==> config.mk <==
export PLATFORM = asap7
export DESIGN_NAME = dff_pipe
export DESIGN_NICKNAME = d
export VERILOG_FILES = /design/src/rtl/dff_pipe_pkg.sv /design/src/rtl/dff_stage.sv /design/src/rtl/dff_pipe.sv
export SDC_FILE = /design/constraint.sdc
export NUM_CORES = 1
export LEC_CHECK = 0
export BUFFER_PORTS_ARGS = -buffer_cell BUFx2_ASAP7_75t_R
export CORE_UTILIZATION = 35
export CORNER = TC
export CTS_BUF_LIST = BUFx2_ASAP7_75t_R BUFx4_ASAP7_75t_R BUFx8_ASAP7_75t_R
export DETAILED_ROUTE_END_ITERATION = 10
export HOLD_SLACK_MARGIN = 15.0
export SETUP_SLACK_MARGIN = 10.0
export SLEW_MARGIN = 40
export SYNTH_ARGS = -nofsm -noshare
export SYNTH_HDL_FRONTEND = slang
export SYNTH_SLANG_ARGS = --single-unit
export TNS_END_PERCENT = 100
==> constraint.sdc <==
# times in ps, capacitances in fF
create_clock -name clk -period 430 [get_ports clk]
set_input_delay 43 -clock clk [delete_from_list [all_inputs] [get_ports clk]]
set_output_delay 43 -clock clk [all_outputs]
set_load 10 [all_outputs]
==> src/rtl/dff_pipe_pkg.sv <==
// dff_pipe_pkg: shared defaults and count-width helper for dff_pipe
package dff_pipe_pkg;
    localparam int DFF_PIPE_WIDTH_DEF = 8;
    localparam int DFF_PIPE_DEPTH_DEF = 4;
    function automatic int cnt_w(input int depth);
        return $clog2(depth + 1);
    endfunction
endpackage

==> src/rtl/dff_stage.sv <==
// dff_stage: one elastic pipeline register with valid bit and bubble-collapse handshake
module dff_stage #(
    parameter int WIDTH = 8,
    parameter logic [WIDTH-1:0] RESET_VAL = '0
) (
    input  logic             clk,
    input  logic             clr,
    input  logic             up_valid,
    input  logic [WIDTH-1:0] up_d,
    input  logic             dn_accept,
    output logic             valid,
    output logic [WIDTH-1:0] d,
    output logic             accept
);
    logic advance;
    always_comb begin
        advance = valid && dn_accept;
        accept  = !valid || advance;
    end
    // data holds when the word leaves without a replacement; only valid drops
    always_ff @(posedge clk) begin
        if (clr) begin
            valid <= 1'b0;
            d     <= RESET_VAL;
        end else if (accept && up_valid) begin
            valid <= 1'b1;
            d     <= up_d;
        end else if (advance) begin
            valid <= 1'b0;
        end
    end
endmodule

==> src/rtl/dff_pipe.sv <==
// dff_pipe: DEPTH-stage valid/ready register pipe with occupancy count.
// DFF_PIPE_FLUSH_EN adds an i_flush port that empties the pipe (reset wins).
module dff_pipe
    import dff_pipe_pkg::*;
#(
    parameter int WIDTH = DFF_PIPE_WIDTH_DEF,
    parameter int DEPTH = DFF_PIPE_DEPTH_DEF,
    parameter logic [WIDTH-1:0] RESET_VAL = '0
) (
    input  logic                      clk,
    input  logic                      reset,
`ifdef DFF_PIPE_FLUSH_EN
    input  logic                      i_flush,
`endif
    input  logic [WIDTH-1:0]          i_d,
    input  logic                      i_valid,
    output logic                      o_ready,
    input  logic                      i_ready,
    output logic [WIDTH-1:0]          o_q,
    output logic [WIDTH-1:0]          o_qb,
    output logic                      o_valid,
    output logic [cnt_w(DEPTH)-1:0]   o_count
);
    logic clr;
    logic in_fire;
    logic out_fire;
`ifdef DFF_PIPE_FLUSH_EN
    assign clr = reset || i_flush;
`else
    assign clr = reset;
`endif
    // per-stage nets live in the generate scope so the accept chain is not one flat vector
    for (genvar k = 0; k < DEPTH; k++) begin : g
        logic             up_valid;
        logic             dn_accept;
        logic             valid;
        logic             accept;
        logic [WIDTH-1:0] up_d;
        logic [WIDTH-1:0] d;
        if (k == 0) begin : h_up
            assign up_valid = i_valid;
            assign up_d     = i_d;
        end else begin : h_up
            assign up_valid = g[k-1].valid;
            assign up_d     = g[k-1].d;
        end
        if (k == DEPTH - 1) begin : h_dn
            assign dn_accept = i_ready;
        end else begin : h_dn
            assign dn_accept = g[k+1].accept;
        end
        dff_stage #(
            .WIDTH    (WIDTH),
            .RESET_VAL(RESET_VAL)
        ) u_stage (
            .clk      (clk),
            .clr      (clr),
            .up_valid (up_valid),
            .up_d     (up_d),
            .dn_accept(dn_accept),
            .valid    (valid),
            .d        (d),
            .accept   (accept)
        );
    end
    assign o_ready  = g[0].accept;
    assign o_valid  = g[DEPTH-1].valid;
    assign o_q      = g[DEPTH-1].d;
    assign o_qb     = ~o_q;
    assign in_fire  = i_valid && o_ready;
    assign out_fire = o_valid && i_ready;
    always_ff @(posedge clk) begin
        if (clr)
            o_count <= '0;
        else
            o_count <= (in_fire && !out_fire) ? o_count + 1'b1 :
                       (out_fire && !in_fire) ? o_count - 1'b1 : o_count;
    end
endmodule

Word level (Yosys, flattened, before mapping)

Cells that the tools add are included.
W data, S select, Z words.

Add/sub/neg operators: 2
Mux-type cells: 10
Bitwise gates (word level): 1
Reduce and logical (&&, ||, !) cells: 22

Operators with widths:

| operator              | count |
|---|---|
| $reduce_bool A2 Y1    | 5 |
| $mux W1               | 8 |
| $not A8 Y8            | 1 |
| $logic_and A1 B1 Y1   | 7 |
| $logic_not A1 Y1      | 6 |
| $mux W3               | 2 |
| $logic_or A1 B1 Y1    | 4 |
| $add A3 B1 Y3 const B | 1 |
| $sub A3 B1 Y3 const B | 1 |

Flip-flop bits (word level): 39
Bits of input ports: 12
Output and inout bits: 21
Logic and storage cells: 44

Longest topological paths before layout

Gate-level depths: netlist of the first run.

Depth in word-level cells: 13
Mapped depth: 9
Mapped depth without buffers: 7

Hierarchy

From an unflattened synthesis of the first run, not the netlist that was laid out.

Cell total of the unflattened synthesis: 198
Area, all modules: 24.903 µm²

Modules (own cells, without submodules):

| module    | instances | cells an instance | area an instance (µm²) | seq. area each (µm²) |
|---|---|---|---|---|
| dff_stage | 4         | 42                | 5.395                  | 2.624 |
| dff_pipe  | 1         | 30                | 3.324                  | 0.875 |

Worst setup path before layout of the first run

No wires, ideal clock.

Path type: register -> register
Start point: register g[3].u_stage.valid
End point: register o_count[2]
Setup time: 20.3 ps
Arrival: 281.8 ps
Required time: 409.7 ps
Path slack: 127.9 ps
Stages on the path, launching flop included: 10
Buffers on the path: 2
Period minus slack after synthesis: 302.1 ps
Path through: DFFHQNx1 BUFx6f OR4x1 OA211x2 BUFx6f FAx1 AND2x2 OA211x2 OR3x1 AND3x1

Word-level cells in the longest chain between the ends: 12
Elaborated cells on any way between the ends: 16
Those cells by class: 1 x mux; 15 x reduce/logical

Ends and longest elaborated chain:

| what                                                    | RTL line                                         | source |
|---|---|---|
| start, declared                                         | dff_stage.sv:11                                  | `output logic valid,` |
| start signal, assigned                                  | dff_stage.sv:23                                  | `valid <= 1'b0;` |
| start signal, assigned                                  | dff_stage.sv:26                                  | `valid <= 1'b1;` |
| start signal, assigned                                  | dff_stage.sv:29                                  | `valid <= 1'b0;` |
| $logic_not A1 Y1 or $logic_and A1 B1 Y1 (tied branches) | dff_stage.sv:18, dff_stage.sv:17, dff_pipe.sv:71 |  |
| $logic_or A1 B1 Y1                                      | dff_stage.sv:18                                  | `accept = !valid \|\| advance;` |
| $logic_and A1 B1 Y1                                     | dff_stage.sv:17                                  | `advance = valid && dn_accept;` |
| $logic_or A1 B1 Y1                                      | dff_stage.sv:18                                  |  |
| $logic_and A1 B1 Y1                                     | dff_stage.sv:17                                  |  |
| $logic_or A1 B1 Y1                                      | dff_stage.sv:18                                  |  |
| $logic_and A1 B1 Y1                                     | dff_stage.sv:17                                  |  |
| $logic_or A1 B1 Y1                                      | dff_stage.sv:18                                  |  |
| $logic_and A1 B1 Y1                                     | dff_pipe.sv:70                                   | `assign in_fire = i_valid && o_ready;` |
| $logic_not A1 Y1                                        | dff_pipe.sv:77                                   | `(out_fire && !in_fire) ? o_count - 1'b1 : o_count;` |
| $logic_and A1 B1 Y1                                     | dff_pipe.sv:77                                   |  |
| $reduce_bool A2 Y1 (no line)                            | -                                                |  |
| end signal, assigned                                    | dff_pipe.sv:76                                   | `o_count <= (in_fire && !out_fire) ? o_count + 1'b1 :` |
| end, declared                                           | dff_pipe.sv:22                                   | `output logic [cnt_w(DEPTH)-1:0] o_count` |

Several ways; a longest one is shown, not always the timed one.
A chain may end at the register's enable or synchronous reset.

Final worst setup path of the first run

Start point: register g[3].u_stage.valid
End point: output port o_ready

Word-level cells in the longest chain between the ends: 8
Elaborated cells on any way between the ends: 9
Those cells by class: 9 x reduce/logical

Ends and longest elaborated chain:

| what                                                    | RTL line                         | source |
|---|---|---|
| $logic_not A1 Y1 or $logic_and A1 B1 Y1 (tied branches) | dff_stage.sv:18, dff_stage.sv:17 |  |
| $logic_or A1 B1 Y1 *                                    | dff_stage.sv:18                  |  |
| $logic_and A1 B1 Y1 *                                   | dff_stage.sv:17                  |  |
| $logic_or A1 B1 Y1 *                                    | dff_stage.sv:18                  |  |
| $logic_and A1 B1 Y1 *                                   | dff_stage.sv:17                  |  |
| $logic_or A1 B1 Y1 *                                    | dff_stage.sv:18                  |  |
| $logic_and A1 B1 Y1 *                                   | dff_stage.sv:17                  |  |
| $logic_or A1 B1 Y1 *                                    | dff_stage.sv:18                  |  |
| end, declared                                           | dff_pipe.sv:17                   | `output logic o_ready,` |

Mark *: on every way between the ends. The rest lies on a longest branch, timed or not.

==> flow_metrics.py, run 1 <==
metrics = {
    "sta": {
        "period_minus_slack_ps": 311,
        "fin_setup_tns_ps": 0,
        "worst_pin_slew_ps": 139,
        "rsz0062_at_grt": "no",
        "final_max_slew_viol_count": 0,
        "finalHoldViolCount": 0,
        "period_share_pct": 72.3,
        "clock_skew_ps": 5.36,
        "maxSlewHeadroom_pct": 56.7,
        "fmax_ghz": 3.21,
        "setup_viol_count_final": 0,
        "setup_slack_ps": 119,
    },
    "setup_path": {
        "path_max_fanout": 12,
        "crit_type": "reg -> out",
        "start_kind": "flop",
        "end_kind": "primary output",
        "crit_arrival_ps": 268,
        "cp_data_required_time_ps": 387,
    },
    "run_status": {
        "status": "finished clean",
    },
    "logic_synthesis": {
        "synth_cells": 176,
        "synth_seq_cells": 39,
        "yosys_warnings": 1,
        "synth_area_per_cell_um2": 0.133,
        "synth.distinct_cells": 21,
        "syn_area_um2": 23.3,
        "yosysSeqAreaShare_pct": 48.8,
        "synth_fp_nets": 189,
    },
    "die": {
        "die_area_um2": 103,
        "start_util_pct": 36.8,
        "core_area_um2": 63.4,
        "io-pin-count": 33,
        "die_y_um": 10.2,
        "chipWidth_um": 10.2,
        "rows": 29,
    },
    "global_routing": {
        "globalRouteTotalUtil_pct": 4.55,
        "grt_use_m4_pct": 2.54,
        "grt_busiest_layer": "M2",
        "grt_pass1_wl_um": 600,
        "overflow": 0,
        "grt_pass1_vias": 1387,
        "grt_util_m2_pct": 9.94,
        "m3_usage_pct": 8.02,
        "grt_max_degree": 36,
    },
    "place": {
        "post_dp_cell_area_um2": 26.4,
        "dp.cells": 255,
        "dp_slack_ps": 125,
        "gp_congestion": 0.496,
        "hpwl_um": 261,
        "portBuffers": 32,
    },
    "clock_network": {
        "clk_latency_ps": 54,
        "clock_sinks": 39,
        "cts_buffers": 5,
        "cts_root_buf": "BUFx2",
        "cts_resized": 0,
        "htreeDepth": 2,
        "clk_pin_slew_ps": 38,
        "tritoncts": "done",
        "cts_buffer_depth": 2,
    },
    "finish": {
        "finalNonFillerCells": 274,
        "diodes": 0,
        "drive_gt1_share_pct": 42.6,
        "area_delta_synth_final_pct": 19.6,
        "finalNetCount": 228,
        "stdcell_area_um2": 27.9,
    },
    "routing": {
        "firstDrtPassIters": 2,
        "vias": 1557,
        "remaining_drc_errors": 0,
        "drt_iter0_markers": 40,
        "routedWlPerCell_um": 1.30,
        "via_per_inst": 5.68,
        "drt-total-wl_um": 356,
        "ant_nets": 0,
    },
    "power": {
        "switching_share_pct": 30.1,
        "power_frac_clock_pct": 25.0,
        "ir_worst_vdd_mv": 1.53,
        "p_sw_uw": 62.3,
        "p_per_area_mw_per_mm2": 7430,
        "pwr-share-comb_pct": 18.3,
        "power_frac_seq_pct": 56.7,
        "power.internal_uw": 145,
        "power.total_uw": 207,
        "p_leak_uw": 0.0238,
    },
    "job": {
        "cap_violations": 0,
    },
    "hold_path": {
        "holdCritPathClass": "in -> reg",
    },
}
[routing by layer]
layer,wire length [um],vias to the layer above
M7,0,-
M6,0,0
M3,155,63
M4,37,17
M5,14,0
M2,149,810
M1,-,667
[cell usage after synthesis]
master     n  area, um2
AOI21x1    4      0.467
AO21x1    17       1.49
AND2x2     1     0.0875
BUFx3      2      0.175
BUFx6f     2      0.292
FAx1       1      0.204
OAI21x1    1      0.117
OR3x1      3      0.262
AND4x1     1      0.102
OA21x2     1      0.102
OR5x2      1      0.131
AND3x1     2      0.175
NAND2x1   19       1.66
INVx1     33       1.44
INVx2      1     0.0583
OR4x1      1      0.102
DFFHQNx1  39       11.4
OR4x2      1      0.117
BUFx2      7      0.510
OA211x2   36       4.20
NOR2x1     3      0.262
[registers in the layout, summed over array words and instances, names as in the netlist]
| signal | flops |
|---|---|
| o_count | 3 |
| g.u_stage.d | 32 |
| g.u_stage.valid | 4 |
[worst max-delay path: stages (launching register included)]
cell and delay, ps:
DFFHQNx1 80, OR5x2 81, BUFx2 49
[final cells by class]
type	instances	area [um2]
fill	347	35.5
multi-input combinational	92	9.48
clock inverter	3	0.233
timing repair buffer	43	3.25
clock buffer	5	0.365
tap	58	1.69
inverter	34	1.50
sequential	39	11.4
[per-stage QoR]
stage / utilization (%) / hold WS (ps)
detailed placement: 41.6 / 60.9
global placement: 41.6 / 60.1
finish: 44.0 / 18.6
global route: 44.0 / 17.6
floorplan: - / 57.4
CTS: 43.6 / 17.5
[power by group through the flow]
stage                     Sequential, uW  Combinational [uW]  Clock, uW
after CTS                            117                37.6       53.2
final                                117                37.9       51.9
after global placement               122                36.1          0
after floorplan                      125                28.0          0
after global routing                 118                39.6       55.9
after detailed placement             122                36.2          0
[worst paths after layout]
check / start / cells after the start / slack, ps / to
setup / recovery: g[3].u_stage.valid$_SDFFE_PP0P_ / 2 / 119 / o_ready
hold / removal: reset / 3 / 19 / g[1].u_stage.valid$_SDFFE_PP0P_
setup reg to reg: g[3].u_stage.valid$_SDFFE_PP0P_ / 7 / 124 / o_count[2]$_SDFFE_PP0P_
hold reg to reg: g[0].u_stage.valid$_SDFFE_PP0P_ / 1 / 60 / g[1].u_stage.valid$_SDFFE_PP0P_
[placed cells by master (no fill, tap or decap)]
cell type,Yosys,layout
AND2x2,1,1
AND3x1,2,2
AND4x1,1,1
AO21x1,17,17
AOI21x1,4,4
BUFx2,7,46
BUFx4f,0,1
BUFx6f,2,1
DFFHQNx1,39,39
FAx1,1,1
INVx1,33,33
INVx2,1,2
INVx4,0,2
NAND2x1,19,19
NOR2x1,3,3
OA211x2,36,36
OA21x2,1,1
OAI21x1,1,1
OR3x1,3,3
OR4x1,1,1
OR4x2,1,1
OR5x2,1,1
[cells by family after synthesis]
kind of cell | synth area share, %
AOI/OAI and AO/OA | 27.3
buffers and inverters | 10.6
DFF | 48.8
and+or+nand+nor | 12.4
adders and majority gates | 0.875
[repair_timing]
action | 4_1_cts | 5_1_grt
setup buffers | 0 | 0
setup endpoints to repair | 0 | 0
endpoints found under the hold margin | 12 | 0
hold buffers | 9 | 0
No activity file was read; power rests on OpenSTA's default activity.
==> run 2, diff against run 1 <==
==> constraint.sdc (replaced) <==
# times in ps, capacitances in fF
create_clock -name clk -period 275 [get_ports clk]
set_input_delay 27.5 -clock clk [delete_from_list [all_inputs] [get_ports clk]]
set_output_delay 27.5 -clock clk [all_outputs]
set_load 10 [all_outputs]
==> run 2 against run 1 <==
  * Sequential cell count unchanged
  * Hold slack gained 3.3 ps
  * Clock power up 58%
  * First-iteration DRC count fell by 43%
  * Largest cell class unchanged
  * Highest routed layer unchanged
  * Total power grew 59%
  * Critical path depth up 5
  * Routed wire length grew 5.6%
  * Critical path type is now reg -> reg
==> flow_metrics.py, run 2 (same netlist as run 1, synthesis figures left out) <==
metrics = {
    "finish": {
        "finalNonFillerCells": 300,
        "largest_reg_flops": 32,
        "drive_gt1_share_pct": 48.8,
        "largestRegisters": "g.u_stage.d (32), g.u_stage.valid (4), o_count (3)",
        "layout_common_cells": "56 x BUFx2, 39 x DFFHQNx1, 36 x OA211x2, 33 x INVx1, 19 x NAND2x1",
        "diodes": 0,
        "top_register": "g.u_stage.d",
        "final_common_cell": "BUFx2",
        "area_delta_synth_final_pct": 28.8,
        "finalNetCount": 254,
        "stdcell_area_um2": 30.0,
    },
    "setup_path": {
        "slowest_delay_ps": 60,
        "critPathSlowestCell": "DFFHQNx1",
        "cpMostUsedCell": "OA211x2",
        "critPathBufInv": 0,
        "end_kind": "flop",
        "crit_arrival_ps": 316,
        "path_cells": "OR4x1 -> OA211x2 -> FAx1 -> AND2x2 -> OA211x2 -> OR3x1 -> AND3x1",
        "crit_type": "reg -> reg",
        "path_max_fanout": 2,
        "cp_data_required_time_ps": 321,
        "start_kind": "flop",
        "crit_family": "simple AND/OR/NAND/NOR gates",
    },
    "sta": {
        "period_minus_slack_ps": 270,
        "rsz0062_at_grt": "yes",
        "period_share_pct": 98.1,
        "maxSlewHeadroom_pct": 79.4,
        "final_max_slew_viol_count": 0,
        "holdWs_ps": 22.0,
        "setup_slack_ps": 5.14,
        "fmax_ghz": 3.71,
        "clock_skew_ps": 5.23,
        "setup_viol_count_final": 0,
        "finalHoldViolCount": 0,
        "worst_pin_slew_ps": 66.1,
    },
    "routing": {
        "drt-m2-wl_um": 162,
        "vias": 1633,
        "wl_m4_um": 35,
        "via_per_inst": 5.44,
        "ant_nets": 0,
        "routedWlPerCell_um": 1.25,
        "firstDrtPassIters": 4,
        "wl_m3_um": 164,
        "remaining_drc_errors": 0,
        "drt_iter0_markers": 23,
        "drt-total-wl_um": 376,
    },
    "die": {
        "die_area_um2": 103,
        "core_area_um2": 63.4,
        "start_util_pct": 36.8,
        "rows": 29,
        "die_y_um": 10.2,
        "io-pin-count": 33,
        "chipWidth_um": 10.2,
    },
    "place": {
        "portBuffers": 32,
        "dp_slack_ps": 4.34,
        "dp.cells": 266,
        "hpwl_um": 270,
        "gp_congestion": 0.493,
        "post_dp_cell_area_um2": 27.3,
    },
    "clock_network": {
        "cts_buffer_depth": 2,
        "clk_latency_ps": 54,
        "cts_root_buf": "BUFx2",
        "clk_pin_slew_ps": 38,
        "htreeDepth": 2,
        "tritoncts": "done",
        "cts_buffers": 5,
        "clock_sinks": 39,
    },
    "power": {
        "switching_share_pct": 30.0,
        "power_frac_seq_pct": 55.6,
        "power_frac_clock_pct": 24.8,
        "power.internal_uw": 230,
        "pwr-share-comb_pct": 19.6,
        "p_per_area_mw_per_mm2": 11000,
        "ir_worst_vdd_mv": 2.22,
        "p_sw_uw": 98.8,
        "p_leak_uw": 0.0276,
    },
    "hold_path": {
        "holdCritPathClass": "in -> reg",
    },
    "global_routing": {
        "globalRouteTotalUtil_pct": 5.00,
        "grt_max_degree": 33,
        "grt_pass1_wl_um": 657,
        "grt_pass1_vias": 1580,
        "overflow": 0,
    },
    "run_status": {
        "status": "finished clean",
    },
    "job": {
        "cap_violations": 0,
    },
}
==> run 2: cell count changes in the layout (fill, tap and decap cells not counted), sizes merged <==
| cell | before | now |
|---|---|---|
| BUF | 48 | 74 |
==> run 2: stage by stage <==
stage,power [uW],utilization [%],setup TNS [ps]
finish,329,47.4,0
global route,339,47.4,-4.52
CTS,330,46.5,0
detailed placement,250,43.1,0
global placement,250,43.1,0
floorplan,239,-,-19.7
==> run 2: routing by layer <==
layer | part of all wire, % | global-route usage (%) | up-vias
M6 | 0 | 0 | 0
M5 | 3.7 | 2.18 | 0
M2 | 43 | 10.5 | 831
M7 | 0 | 0 | -
M3 | 44 | 9.16 | 62
M1 | - | - | 719
M4 | 9.3 | 2.82 | 21
==> run 2: worst paths after layout <==
path | startpoint | to | slack (ps) | depth (start not counted)
hold / removal | i_ready | g[3].u_stage.valid$_SDFFE_PP0P_ | 22 | 4
setup / recovery | g[2].u_stage.valid$_SDFFE_PP0P_ | o_count[2]$_SDFFE_PP0P_ | 5 | 7
hold reg to reg | g[0].u_stage.valid$_SDFFE_PP0P_ | g[1].u_stage.valid$_SDFFE_PP0P_ | 67 | 2
setup reg to reg | g[2].u_stage.valid$_SDFFE_PP0P_ | o_count[2]$_SDFFE_PP0P_ | 5 | 7
==> run 2: power groups by stage <==
stage / clock network (uW) / logic, uW / registers, uW
floorplan: 0 / 43.8 / 195
global placement: 0 / 59.2 / 190
detailed placement: 0 / 59.3 / 190
CTS: 83.6 / 63.8 / 183
global route: 88.1 / 67.6 / 183
finish: 81.8 / 64.5 / 183
==> run 2: area by class of cell <==
type	instances	area (um2)
inverters	34	1.50
fillers	333	33.4
multi-input cells	92	9.48
repair buffers	69	5.41
clock inverters	3	0.233
clock buffers	5	0.365
flip-flops and latches	39	11.4
well taps	58	1.69
==> run 2: worst min-delay path, stage by stage <==
cell and delay (ps):
BUFx2 13, BUFx2 22, OA21x2 23, NOR2x1 9
==> run 2: what timing repair did <==
item / 4_1_cts / 5_1_grt
cloned: 0 / 0
pin swaps: 1 / 1
hold buffers: 19 / 1
setup endpoints to repair: 2 / 2
gates resized for setup: 2 / 1
setup buffers: 1 / 5
endpoints found under the hold margin: 14 / 1
==> run 3, diff against run 2 <==
--- a/config.mk
+++ b/config.mk
@@ -6,11 +6,14 @@
 export NUM_CORES = 1
 export LEC_CHECK = 0
 export BUFFER_PORTS_ARGS = -buffer_cell BUFx2_ASAP7_75t_R
+export CAP_MARGIN = 20
 export CORE_UTILIZATION = 35
 export CORNER = TC
 export CTS_BUF_LIST = BUFx2_ASAP7_75t_R BUFx4_ASAP7_75t_R BUFx8_ASAP7_75t_R
 export DETAILED_ROUTE_END_ITERATION = 10
 export HOLD_SLACK_MARGIN = 15.0
+export PLACE_DENSITY = 0.69
+export REMOVE_ABC_BUFFERS = 1
 export SETUP_SLACK_MARGIN = 10.0
 export SLEW_MARGIN = 40
 export SYNTH_ARGS = -nofsm -noshare
==> run 3 against run 2 <==
  * Sequential cell count unchanged
  * Via count increased by 0.49%
  * Clock power increased by 0.7%
  * Global-route usage decreased by 0.11 points
==> flow_metrics.py, run 3 (same netlist as run 1, synthesis figures left out) <==
metrics = {
    "finish": {
        "finalNetCount": 253,
        "regArea_um2": 11.4,
        "drive_gt1_share_pct": 49.0,
        "layout_common_cells": "55 x BUFx2, 39 x DFFHQNx1, 36 x OA211x2, 33 x INVx1, 18 x NAND2x1",
        "top_register": "g.u_stage.d",
        "fillCellCount": 323,
        "largest_reg_flops": 32,
        "area_delta_synth_final_pct": 30.2,
        "multi_input_area_um2": 9.54,
        "final_common_cell": "BUFx2",
        "diodes": 0,
        "largestRegisters": "g.u_stage.d (32), g.u_stage.valid (4), o_count (3)",
    },
    "die": {
        "die_y_um": 10.2,
        "die_area_um2": 103,
        "start_util_pct": 36.8,
        "io-pin-count": 33,
        "core_area_um2": 63.4,
        "chipWidth_um": 10.2,
        "rows": 29,
    },
    "sta": {
        "holdWs_ps": 18.9,
        "setup_viol_count_final": 0,
        "worst_pin_slew_ps": 59.0,
        "final_max_slew_viol_count": 0,
        "finalHoldViolCount": 0,
        "maxSlewHeadroom_pct": 81.6,
        "fmax_ghz": 3.67,
        "rsz0062_at_grt": "yes",
        "period_minus_slack_ps": 273,
        "period_share_pct": 99.1,
        "clock_skew_ps": 4.51,
    },
    "global_routing": {
        "m3_usage_pct": 8.95,
        "grt_pass1_wl_um": 638,
        "grt_busiest_layer": "M2",
        "grt_util_m2_pct": 10.2,
        "overflow": 0,
        "globalRouteTotalUtil_pct": 4.89,
        "grt_max_degree": 27,
        "grt_pass1_vias": 1533,
        "grt_use_m4_pct": 2.94,
    },
    "setup_path": {
        "end_kind": "flop",
        "path_max_fanout": 2,
        "crit_arrival_ps": 315,
        "cp_data_required_time_ps": 317,
        "start_kind": "flop",
        "crit_type": "reg -> reg",
    },
    "clock_network": {
        "cts_buffer_depth": 2,
        "htreeDepth": 2,
        "cts_buffers": 5,
        "clock_sinks": 39,
        "clk_latency_ps": 54,
        "tritoncts": "done",
        "clk_pin_slew_ps": 38,
        "cts_root_buf": "BUFx2",
    },
    "power": {
        "power.total_uw": 331,
        "ir_worst_vdd_mv": 2.19,
        "p_per_area_mw_per_mm2": 10900,
        "p_leak_uw": 0.0287,
    },
    "hold_path": {
        "holdCritPathClass": "in -> reg",
    },
    "routing": {
        "routedWlPerCell_um": 1.29,
        "vias": 1641,
        "drt_iter0_markers": 75,
        "drt-total-wl_um": 386,
        "remaining_drc_errors": 0,
        "via_per_inst": 5.49,
        "firstDrtPassIters": 3,
        "ant_nets": 0,
    },
    "place": {
        "hpwl_um": 276,
        "portBuffers": 32,
        "gp_congestion": 0.499,
    },
    "run_status": {
        "status": "finished clean",
    },
    "job": {
        "cap_violations": 0,
    },
}
run 3: final cells by class:
cell class | instances | share of cell area (%)
Clock buffer | 5 | 1.20
Clock inverter | 3 | 0.768
Inverter | 34 | 4.94
Multi-Input combinational cell | 92 | 31.4
Sequential cell | 39 | 37.4
Tap cell | 58 | 5.57
Timing Repair Buffer | 68 | 18.7
run 3: final timing paths:
check / slack (ps) / cells past startpoint / endpoint / from
max reg2reg: 2 / 7 / o_count[2]$_SDFFE_PP0P_ / g[0].u_stage.valid$_SDFFE_PP0P_
min reg2reg: 68 / 2 / g[1].u_stage.valid$_SDFFE_PP0P_ / g[0].u_stage.valid$_SDFFE_PP0P_
max: 2 / 7 / o_count[2]$_SDFFE_PP0P_ / g[0].u_stage.valid$_SDFFE_PP0P_
min: 19 / 4 / g[3].u_stage.valid$_SDFFE_PP0P_ / i_ready
run 3: where the power goes:
group / switching, uW / internal, uW
clock: 59.3 / 23.1
sequential: 4.94 / 178
combinational: 35.9 / 29.3
total: 100 / 230
run 3: what timing repair did:
item | CTS | global route
gates cloned | 0 | 0
setup buffers | 5 | 0
hold buffers | 12 | 7
gates resized for setup | 5 | 5
endpoints found under the setup margin | 2 | 10
endpoints found under the hold margin | 13 | 7
pin swaps | 5 | 0
run 3: layer usage:
metal | part of all wire, % | wire length (um)
M6 | 0 | 0
M2 | 42 | 163
M4 | 8.8 | 34
M7 | 0 | 0
M5 | 2.8 | 11
M3 | 46 | 177
run 3: per-stage QoR:
step | utilization [%] | std cells | worst slack, ps | cell area (um2) | setup TNS, ps
after global routing | 47.9 | 299 | -3.46 | 30.4 | -4.24
final | 47.9 | 299 | 2.40 | 30.4 | 0
after detailed placement | 43.2 | 267 | 0.817 | 27.4 | 0
after CTS | 46.6 | 292 | 4.51 | 29.5 | 0
after global placement | 43.2 | 267 | 5.53 | 27.4 | 0
after floorplan | - | 165 | -21.7 | 22.4 | -21.7
run 3: critical path: stages, from the launching register on:
cell and delay, ps:
DFFHQNx1 60, OR4x1 39, OA211x2 41, FAx1 28, AND2x2 25, OA211x2 28, OR3x1 16, AND3x1 24
